### src/rtl/xosera_pkg.sv
// rtl/xosera_pkg.sv - shared types for the copper memory arbiter
package xosera_pkg;
  typedef logic [15:0] word_t;

  typedef enum logic [1:0] {
    RD_IDLE,
    RD_DATA,
    RD_ACK
  } copmem_rd_state_t;

  localparam int COPMEM_STARVE_DEFAULT = 16;
endpackage

### src/rtl/copmem_arbiter_wr_arb.sv
// rtl/copmem_arbiter_wr_arb.sv - 2-way round-robin copper memory write arbiter
module copmem_wr_arb
  import xosera_pkg::*;
#(
  parameter int AWIDTH = 10
) (
  input  logic              clk,
  input  logic              reset_i,
  input  logic              host_wr_req_i,
  input  logic [AWIDTH-1:0] host_wr_addr_i,
  input  word_t             host_wr_data_i,
  output logic              host_wr_ack_o,
  input  logic              dma_wr_req_i,
  input  logic [AWIDTH-1:0] dma_wr_addr_i,
  input  word_t             dma_wr_data_i,
  output logic              dma_wr_ack_o,
  output logic              mem_wr_en_o,
  output logic [AWIDTH-1:0] mem_wr_addr_o,
  output word_t             mem_wr_data_o
);
  logic host_elig, dma_elig, grant_host, grant_dma;
  logic last_dma;

  // a requester being acked this cycle still holds req; mask it to avoid a repeat write
  always_comb begin
    host_elig  = host_wr_req_i && !host_wr_ack_o;
    dma_elig   = dma_wr_req_i && !dma_wr_ack_o;
    grant_host = host_elig && (!dma_elig || last_dma);
    grant_dma  = dma_elig && !grant_host;
  end

  always_ff @(posedge clk or posedge reset_i) begin
    if (reset_i) begin
      mem_wr_en_o   <= 1'b0;
      mem_wr_addr_o <= '0;
      mem_wr_data_o <= '0;
      host_wr_ack_o <= 1'b0;
      dma_wr_ack_o  <= 1'b0;
      last_dma      <= 1'b1;
    end else begin
      mem_wr_en_o   <= grant_host || grant_dma;
      host_wr_ack_o <= grant_host;
      dma_wr_ack_o  <= grant_dma;
      if (grant_host) begin
        mem_wr_addr_o <= host_wr_addr_i;
        mem_wr_data_o <= host_wr_data_i;
        last_dma      <= 1'b0;
      end else if (grant_dma) begin
        mem_wr_addr_o <= dma_wr_addr_i;
        mem_wr_data_o <= dma_wr_data_i;
        last_dma      <= 1'b1;
      end
    end
  end
endmodule

### src/rtl/copmem_arbiter.sv
// rtl/copmem_arbiter.sv - copper program memory arbiter (copper, host, DMA)
module copmem_arbiter
  import xosera_pkg::*;
#(
  parameter int AWIDTH       = 10,
  parameter int STARVE_LIMIT = COPMEM_STARVE_DEFAULT
) (
  input  logic              clk,
  input  logic              reset_i,
  input  logic              cop_rd_en_i,
  input  logic [AWIDTH-1:0] cop_rd_addr_i,
  output logic              cop_stall_o,
  input  logic              host_rd_req_i,
  input  logic [AWIDTH-1:0] host_rd_addr_i,
  output word_t             host_rd_data_o,
  output logic              host_rd_ack_o,
  input  logic              host_wr_req_i,
  input  logic [AWIDTH-1:0] host_wr_addr_i,
  input  word_t             host_wr_data_i,
  output logic              host_wr_ack_o,
  input  logic              dma_wr_req_i,
  input  logic [AWIDTH-1:0] dma_wr_addr_i,
  input  word_t             dma_wr_data_i,
  output logic              dma_wr_ack_o,
  output logic [AWIDTH-1:0] mem_rd_addr_o,
  input  word_t             mem_rd_data_i,
  output logic              mem_wr_en_o,
  output logic [AWIDTH-1:0] mem_wr_addr_o,
  output word_t             mem_wr_data_o
);
  copmem_rd_state_t rd_state, rd_next;
  logic [7:0]       starve_cnt;
  logic             host_grant, host_blocked;

  always_comb begin
    host_grant   = (rd_state == RD_IDLE) && host_rd_req_i && !cop_rd_en_i && !host_rd_ack_o;
    host_blocked = (rd_state == RD_IDLE) && host_rd_req_i && cop_rd_en_i;
  end

  always_ff @(posedge clk or posedge reset_i) begin
    if (reset_i) rd_state <= RD_IDLE;
    else         rd_state <= rd_next;
  end

  always_comb begin
    rd_next = rd_state;
    case (rd_state)
      RD_IDLE: if (host_grant) rd_next = RD_DATA;
      RD_DATA: rd_next = RD_ACK;
      RD_ACK:  rd_next = RD_IDLE;
      default: rd_next = RD_IDLE;
    endcase
  end

  // copper always owns the read port when fetching; the port reads as zero while in reset
  always_comb begin
    host_rd_ack_o = (rd_state == RD_ACK);
    mem_rd_addr_o = '0;
    if (!reset_i) mem_rd_addr_o = cop_rd_en_i ? cop_rd_addr_i : host_rd_addr_i;
  end

  always_ff @(posedge clk or posedge reset_i) begin
    if (reset_i)                  host_rd_data_o <= '0;
    else if (rd_state == RD_DATA) host_rd_data_o <= mem_rd_data_i;
  end

  // stall is raised on the same edge the count reaches the limit and held until the grant
  always_ff @(posedge clk or posedge reset_i) begin
    if (reset_i) begin
      starve_cnt  <= '0;
      cop_stall_o <= 1'b0;
    end else if (host_grant) begin
      starve_cnt  <= '0;
      cop_stall_o <= 1'b0;
    end else if (host_blocked) begin
      if (starve_cnt != 8'hFF) starve_cnt <= starve_cnt + 8'd1;
      if (({1'b0, starve_cnt} + 9'd1) >= 9'(STARVE_LIMIT)) cop_stall_o <= 1'b1;
    end
  end

  copmem_wr_arb #(.AWIDTH(AWIDTH)) u_wr_arb (
    .clk           (clk),
    .reset_i       (reset_i),
    .host_wr_req_i (host_wr_req_i),
    .host_wr_addr_i(host_wr_addr_i),
    .host_wr_data_i(host_wr_data_i),
    .host_wr_ack_o (host_wr_ack_o),
    .dma_wr_req_i  (dma_wr_req_i),
    .dma_wr_addr_i (dma_wr_addr_i),
    .dma_wr_data_i (dma_wr_data_i),
    .dma_wr_ack_o  (dma_wr_ack_o),
    .mem_wr_en_o   (mem_wr_en_o),
    .mem_wr_addr_o (mem_wr_addr_o),
    .mem_wr_data_o (mem_wr_data_o)
  );
endmodule

### config.mk
export PLATFORM = ihp-sg13g2
export DESIGN_NAME = copmem_arbiter
export DESIGN_NICKNAME = d
export VERILOG_FILES = /design/src/rtl/xosera_pkg.sv /design/src/rtl/copmem_arbiter_wr_arb.sv /design/src/rtl/copmem_arbiter.sv
export SDC_FILE = /design/constraint.sdc
export NUM_CORES = 1
export LEC_CHECK = 0
export ABC_CLOCK_PERIOD_IN_PS = 3100
export BUFFER_PORTS_ARGS = -buffer_cell sg13g2_buf_2
export CAP_MARGIN = 20
export CORE_ASPECT_RATIO = 1.75
export CORE_MARGIN = 18
export CORE_UTILIZATION = 50
export CTS_CLUSTER_SIZE = 4
export DETAILED_ROUTE_END_ITERATION = 8
export PLACE_DENSITY_LB_ADDON = 0.2
export SETUP_SLACK_MARGIN = 0.15
export SLEW_MARGIN = 30
export SYNTH_ARGS = -nofsm -noshare
export SYNTH_HDL_FRONTEND = slang
export SYNTH_SLANG_ARGS = --single-unit
### constraint.sdc
create_clock -name clk -period 3.1 [get_ports clk]
set_input_delay 0.62 -clock clk [delete_from_list [all_inputs] [get_ports clk]]
set_output_delay 0.62 -clock clk [all_outputs]
set_load 0.02 [all_outputs]
==> out/metrics.csv, run 1 <==
metric,value,unit
syn_area_per_cell,18.4,um2
period_minus_slack,1.89,ns
slew_viol_final,0,
core_area,9100,um2
via_count,2451,
setup_tns,0,ns
violations,max-fanout violations,
maxSlewHeadroom,0.898,
placed_area,6130,um2
hold_buffers,0,
drt_first_iter_violations,152,
grt_usage,0.0893,
seq_area_frac_synth,0.594,
place_congestion,0.576,
p_leak,205,nW
switching_share,0.222,
p_per_area,349,nW/um2
synth_nets,350,
h-tree-depth,4,
drv_fanout,1,
multi_input_area,1750,um2
setup_violations,0,
p_sw,0.000507,W
cts_buffers,17,
routed_wl,11600,um
postCtsResizedCells,0,
synth-seq-cells,57,
initial_utilization,0.517,
pwr-share-seq,0.551,
grt_pass1_wl,17000,um
status,"finished, violations left",
fp-row-count,33,
first_pass_iters,4,
clock_latency,0.32,ns
vdd_drop_max,0.00300,V
overflow,0,
cts.sinks,57,
crit-reg2reg-launch,u_wr_arb.host_wr_ack_o,
max_freq,0.529,GHz
clk_path_buf_depth,2,
layout.nets,532,
cp.arrival,1.27,ns
hp-class,reg -> reg,
seqCellArea,2790,um2
ys_warn_count,1,
crit_start,cop_rd_en_i,
fin_crit_sh,0.610,
pwr-share-clk,0.261,
grt_pass1_vias,2474,
p_int,0.00178,W
dieArea,18000,um2
cts_root_buf,buf_4,
fin_area,6560,um2
port_buffers,150,
cp_max_fo,8,
io_pins,151,
crit_type,in -> out,
die_x,109,um
syn_to_final_growth,39.5,%
hold_viol_final,0,
antenna_cells,0,
crit_path_end_kind,primary output,
tightest_slew,0.257,ns
comb_power_share,0.188,
wl_per_cell,26.1,um
grt_max_degree,17,
via_per_inst,5.53,
cts_tree,done,
clkTransAtPathRegs,0.03,ns
drcViolationCount,0,
antenna_found_initial,0,
fillerInstances,428,
synth_area,4700,um2
skew,0.00181,ns
crit_required,2.48,ns
startpoint_type,input port,
drv_cap,0,
synth_cell_types,26,
dieHeight,164,um
rsz0062_at_grt,no,
hold_start,cop_stall_o,
ant_nets,0,
drive_gt1_frac,0.393,
num_tap_cells,0,
synthCells,256,
cts_setup_buffers,0,
dp_hpwl,9630,um
## cell usage in the layout (no fill, tap or decap), drive strengths merged
master,netlist,layout
or3,2,2
a221oi,1,1
buf,13,193
mux2,16,16
nand4,2,2
nor2,6,6
and2,1,1
a21oi,18,18
nor2b,6,6
a22oi,27,27
inv,7,14
nor3,2,2
nor4,3,3
nand3,8,8
a21o,2,2
and4,2,2
nand2,70,70
o21ai,1,1
dfrbpq,57,57
nand2b,12,12
## worst max-delay path, cell delays in order
cell	delay (ns)
buf_2	0.07
buf_1	0.11
buf_1	0.14
nand2b_1	0.11
a21oi_1	0.09
buf_2	0.12
## synth_stat cells
cell type  number  area share
dfrbpq_1       57        0.59
nor3_2          1      0.0035
nor2_1          5      0.0077
and4_1          2      0.0062
mux2_1         16       0.062
nor2b_1         5      0.0097
a21oi_2         2      0.0062
and2_1          1      0.0019
a22oi_1        27       0.062
nor3_1          1      0.0019
nor4_1          3      0.0069
o21ai_1         1      0.0019
nand2b_1       12       0.023
or3_2           2      0.0062
nand3_1         8       0.015
nor2b_2         1      0.0027
nor2_2          1      0.0023
inv_1           7      0.0081
a21oi_1        16       0.031
buf_4           2      0.0062
buf_1           4      0.0062
buf_2           7       0.014
nand2_1        70        0.11
a21o_1          2      0.0054
a221oi_1        1      0.0031
nand4_1         2      0.0046
## per-stage QoR
step	setup WS [ns]	util	power [W]	instances	hold WS [ns]
CTS	1.21	0.721	0.00230	443	0.301
finish	1.21	0.721	0.00229	443	0.292
detailed placement	1.22	0.673	0.00170	419	0.292
global placement	1.25	0.673	0.00169	419	0.283
global route	1.15	0.721	0.00238	443	0.314
floorplan	1.11	-	0.00149	256	0.292
## power by group through the flow
stage / Sequential (W) / Clock [W] / Combinational (W)
floorplan: 0.00134 / 0 / 0.000157
global placement: 0.00126 / 0 / 0.000424
detailed placement: 0.00127 / 0 / 0.000432
CTS: 0.00126 / 0.000607 / 0.000435
global route: 0.00127 / 0.000635 / 0.000466
finish: 0.00126 / 0.000597 / 0.000430
## layout make-up
cell class	instances	share of cell area
Multi-Input combinational cell	179	0.267
Clock buffer	17	0.0598
Inverter	7	0.00581
Sequential cell	57	0.426
Timing Repair Buffer	176	0.236
Clock inverter	7	0.00581
## sequential cells by signal (all words and copies together) (netlist names)
| name | flops |
|---|---|
| u_wr_arb.mem_wr_en_o | 1 |
| cop_stall_o | 1 |
| rd_state | 2 |
| u_wr_arb.mem_wr_addr_o | 10 |
| u_wr_arb.last_dma | 1 |
| starve_cnt | 8 |
| u_wr_arb.dma_wr_ack_o | 1 |
| u_wr_arb.host_wr_ack_o | 1 |
| host_rd_data_o | 16 |
| u_wr_arb.mem_wr_data_o | 16 |
## kinds of logic after synthesis
| kind of cell | after synthesis | share of synthesized area |
|---|---|---|
| DFF | 57 | 0.594 |
| and+or+nand+nor | 114 | 0.200 |
| buffers and inverters | 20 | 0.0340 |
| AOI/OAI and AO/OA | 49 | 0.110 |
| muxes | 16 | 0.0618 |
## worst paths after layout
path,endpoint,slack (ns),depth (start not counted)
worst max-delay path,mem_rd_addr_o[6],1.21,6
worst min-delay path,cop_stall_o,0.29,2
worst max register to register,u_wr_arb.mem_wr_data_o[1],1.99,6
worst min register to register,cop_stall_o,0.29,2
max in group asynchronous,u_wr_arb.mem_wr_addr_o[7],1.74,5
min in group asynchronous,starve_cnt[0],0.64,2
## layer usage
| metal | routed length (um) | part of all wire | vias to the layer above | GRT usage |
|---|---|---|---|---|
| Metal3 | 4680 | 0.40 | 73 | 0.123 |
| Metal2 | 6350 | 0.55 | 1074 | 0.249 |
| Metal5 | 0 | 0 | - | 0 |
| Metal4 | 525 | 0.045 | 0 | 0.00385 |
| Metal1 | - | - | 1304 | - |
No activity file was read; power rests on OpenSTA's default activity.
==> run 2: changes to the inputs <==
Settings changed: ABC_AREA set to 1, ABC_CLOCK_PERIOD_IN_PS 3100 to 2000, CORE_UTILIZATION 50 to 47.
Clock period 3.1 ns to 2 ns, I/O delays scaled along.
==> run 2 against run 1 <==
The run still ends with max-fanout violations unresolved. Final cell count up 7.9%. Sequential share of layout area fell by 0.70 points. Count of clock-buffer cells in the layout unchanged. Total power grew 48%. Critical path type unchanged. Largest cell class unchanged. Largest power group unchanged.
==> out/metrics.csv, run 2 <==
metric,value,unit,change
postCtsResizedCells,0,,unchanged
crit_path_top_delay_cell,buf_1,,
max_stage_delay,0.18,ns,+0.04 ns
place_congestion,0.622,,+8.0%
hold_viol_final,0,,unchanged
ys_warn_count,1,,unchanged
synth_nets,385,,+10%
period_minus_slack,1.49,ns,
layout_commonest_cell,buf_2,,
multi_input_area,1770,um2,+1.2%
first_pass_iters,4,,unchanged
grt_pass1_wl,17100,um,+0.38%
synth-seq-cells,57,,unchanged
cts_tree,done,,
vdd_drop_max,0.00590,V,+96%
via_per_inst,5.14,,-7.1%
grt_max_degree,17,,unchanged
synth_cell_types,17,,-35%
synthMostInstantiatedCell,nand2_1,,
rsz0062_at_grt,no,,
cts_setup_buffers,0,,unchanged
overflow,0,,unchanged
fillerInstances,507,,+18%
setup_tns,0,ns,unchanged
slew_viol_final,0,,unchanged
cp_max_fo,8,,unchanged
tightest_slew,0.337,ns,+0.0803 ns
syn_area_per_cell,16.4,um2,-11%
crit_buf_inv,4,,unchanged
num_tap_cells,0,,unchanged
p_leak,256,nW,+25%
crit_chain,buf_2 -> buf_1 -> buf_1 -> o21ai_1 -> a21oi_1 -> buf_2,,
seqCellArea,2790,um2,unchanged
grt_pass1_vias,2518,,+1.8%
cts.sinks,57,,unchanged
antenna_found_initial,0,,unchanged
routed_wl,11400,um,-1.2%
dieArea,19000,um2,+5.9%
switching_share,0.210,,-0.0120
dp_hpwl,9500,um,-1.4%
grt_usage,0.0853,,-0.00396
final_cell_mix,"buf_2, nand2_1, dfrbpq_1, nand3_1, inv_1",,
crit_path_end_kind,primary output,,
clk_path_buf_depth,2,,unchanged
synth_area,4780,um2,+1.7%
pwr-share-clk,0.277,,+0.016
cts_root_buf,buf_4,,
status,"finished, violations left",,
synth_area_leaders,"dfrbpq_1, nand2_1, nand3_1, mux2_1, inv_1",,
skew,0.00335,ns,+0.00154 ns
maxSlewHeadroom,0.866,,-0.0320
p_sw,0.000709,W,+40%
h-tree-depth,4,,unchanged
syn_to_final_growth,39.5,%,about the same
drive_gt1_frac,0.358,,-0.0350
p_per_area,507,nW/um2,+45%
dieHeight,169,um,+3.1%
layout.nets,567,,+6.6%
port_buffers,150,,unchanged
drcViolationCount,0,,unchanged
fp-row-count,35,,+6.1%
routedLengthmetal2,6330,um,-0.42%
initial_utilization,0.476,,-0.0401
violations,max-fanout violations,,
synthCells,291,,+14%
wl_metal3,4810,um,+2.8%
comb_power_share,0.168,,-0.020
antenna_cells,0,,unchanged
core_area,10000,um2,+10%
die_x,112,um,+2.7%
ant_nets,0,,unchanged
drv_fanout,1,,unchanged
synth_common_cells,"nand2_1, dfrbpq_1, nand3_1, inv_1, mux2_1",,
crit_type,in -> out,,
max_freq,0.672,GHz,
synthFlopType,dfrbpq_1,,
p_int,0.00267,W,+50%
dr_wl_metal4,288,um,-45%
cp.arrival,1.09,ns,-0.18 ns
via_count,2457,,+0.24%
seq_area_frac_synth,0.584,,-0.0100
hold_buffers,0,,unchanged
cts_buffers,17,,unchanged
io_pins,151,,unchanged
cp_top_family,buffers and inverters,,
yosysTopAreaCellShare,0.584,,-0.0100
fin_crit_sh,0.744,,
setup_violations,0,,unchanged
pwr-share-seq,0.555,,+0.004
startpoint_type,input port,,
crit_required,1.60,ns,-0.88 ns
largestRegisters,"host_rd_data_o x16, u_wr_arb.mem_wr_data_o x16, u_wr_arb.mem_wr_addr_o x10",,
r2r_slack,0.74,ns,-1.25 ns
clkTransAtPathRegs,0.03,ns,about the same
hp-class,in -> reg,,
synth_area_leader_cell,dfrbpq_1,,
wl_per_cell,23.9,um,-8.4%
drv_cap,0,,unchanged
clock_latency,0.32,ns,about the same
whs,0.256,ns,-0.0359 ns
drt_first_iter_violations,193,,+27%
-- run 2: area by class of cell --
class / instances / share of cell area
flip-flops and latches: 57 / 0.419
clock inverters: 7 / 0.00571
repair buffers: 175 / 0.232
inverters: 24 / 0.0196
multi-input cells: 198 / 0.266
clock buffers: 17 / 0.0588
-- run 2: worst paths after layout --
check,from,to,cells after the start
max in group asynchronous,reset_i,rd_state[0],6
min reg2reg,rd_state[1],rd_state[1],1
max,cop_rd_en_i,mem_rd_addr_o[6],6
max reg2reg,starve_cnt[0],starve_cnt[5],6
min,dma_wr_addr_i[2],u_wr_arb.mem_wr_addr_o[2],3
min in group asynchronous,reset_i,u_wr_arb.mem_wr_addr_o[5],2
-- run 2: kinds of logic (layout without fill, tap and decap cells) --
kind of cell / after synthesis / count (layout) / synth area share
simple gates: 157 / 157 / 0.261
flops: 57 / 57 / 0.584
buf+inv: 36 / 223 / 0.0455
compound gates: 25 / 25 / 0.0490
mux: 16 / 16 / 0.0607
-- run 2: stage by stage --
stage / utilization / area (um2) / cells / setup WS [ns] / power [W]
global placement: 0.622 / 6240 / 454 / 0.519 / 0.00245
detailed placement: 0.622 / 6240 / 454 / 0.484 / 0.00246
global route: 0.665 / 6670 / 478 / 0.433 / 0.00352
CTS: 0.665 / 6670 / 478 / 0.522 / 0.00341
floorplan: - / 4780 / 291 / 0.348 / 0.00218
finish: 0.665 / 6670 / 478 / 0.512 / 0.00338
-- run 2: power groups by stage --
| stage | Clock (W) | Combinational [W] | Sequential [W] |
|---|---|---|---|
| 2_1_floorplan | 0 | 0.000202 | 0.00198 |
| 3_3_place_gp | 0 | 0.000566 | 0.00188 |
| 3_5_place_dp | 0 | 0.000575 | 0.00189 |
| 4_1_cts | 0.000955 | 0.000578 | 0.00188 |
| 5_1_grt | 0.00101 | 0.000624 | 0.00189 |
| 6_report | 0.000937 | 0.000569 | 0.00187 |
-- run 2: routing by layer --
metal / GRT usage / part of all wire
Metal5: 0 / 0
Metal4: 0 / 0.025
Metal3: 0.124 / 0.42
Metal2: 0.229 / 0.55
-- run 2: worst reg2reg max path, stage by stage (launching register included) --
cell and delay, ns:
dfrbpq_1 0.22, nand3_1 0.16, nor3_2 0.15, nand4_1 0.33
nand2_2 0.17, nand2_1 0.08, nand2_1 0.04
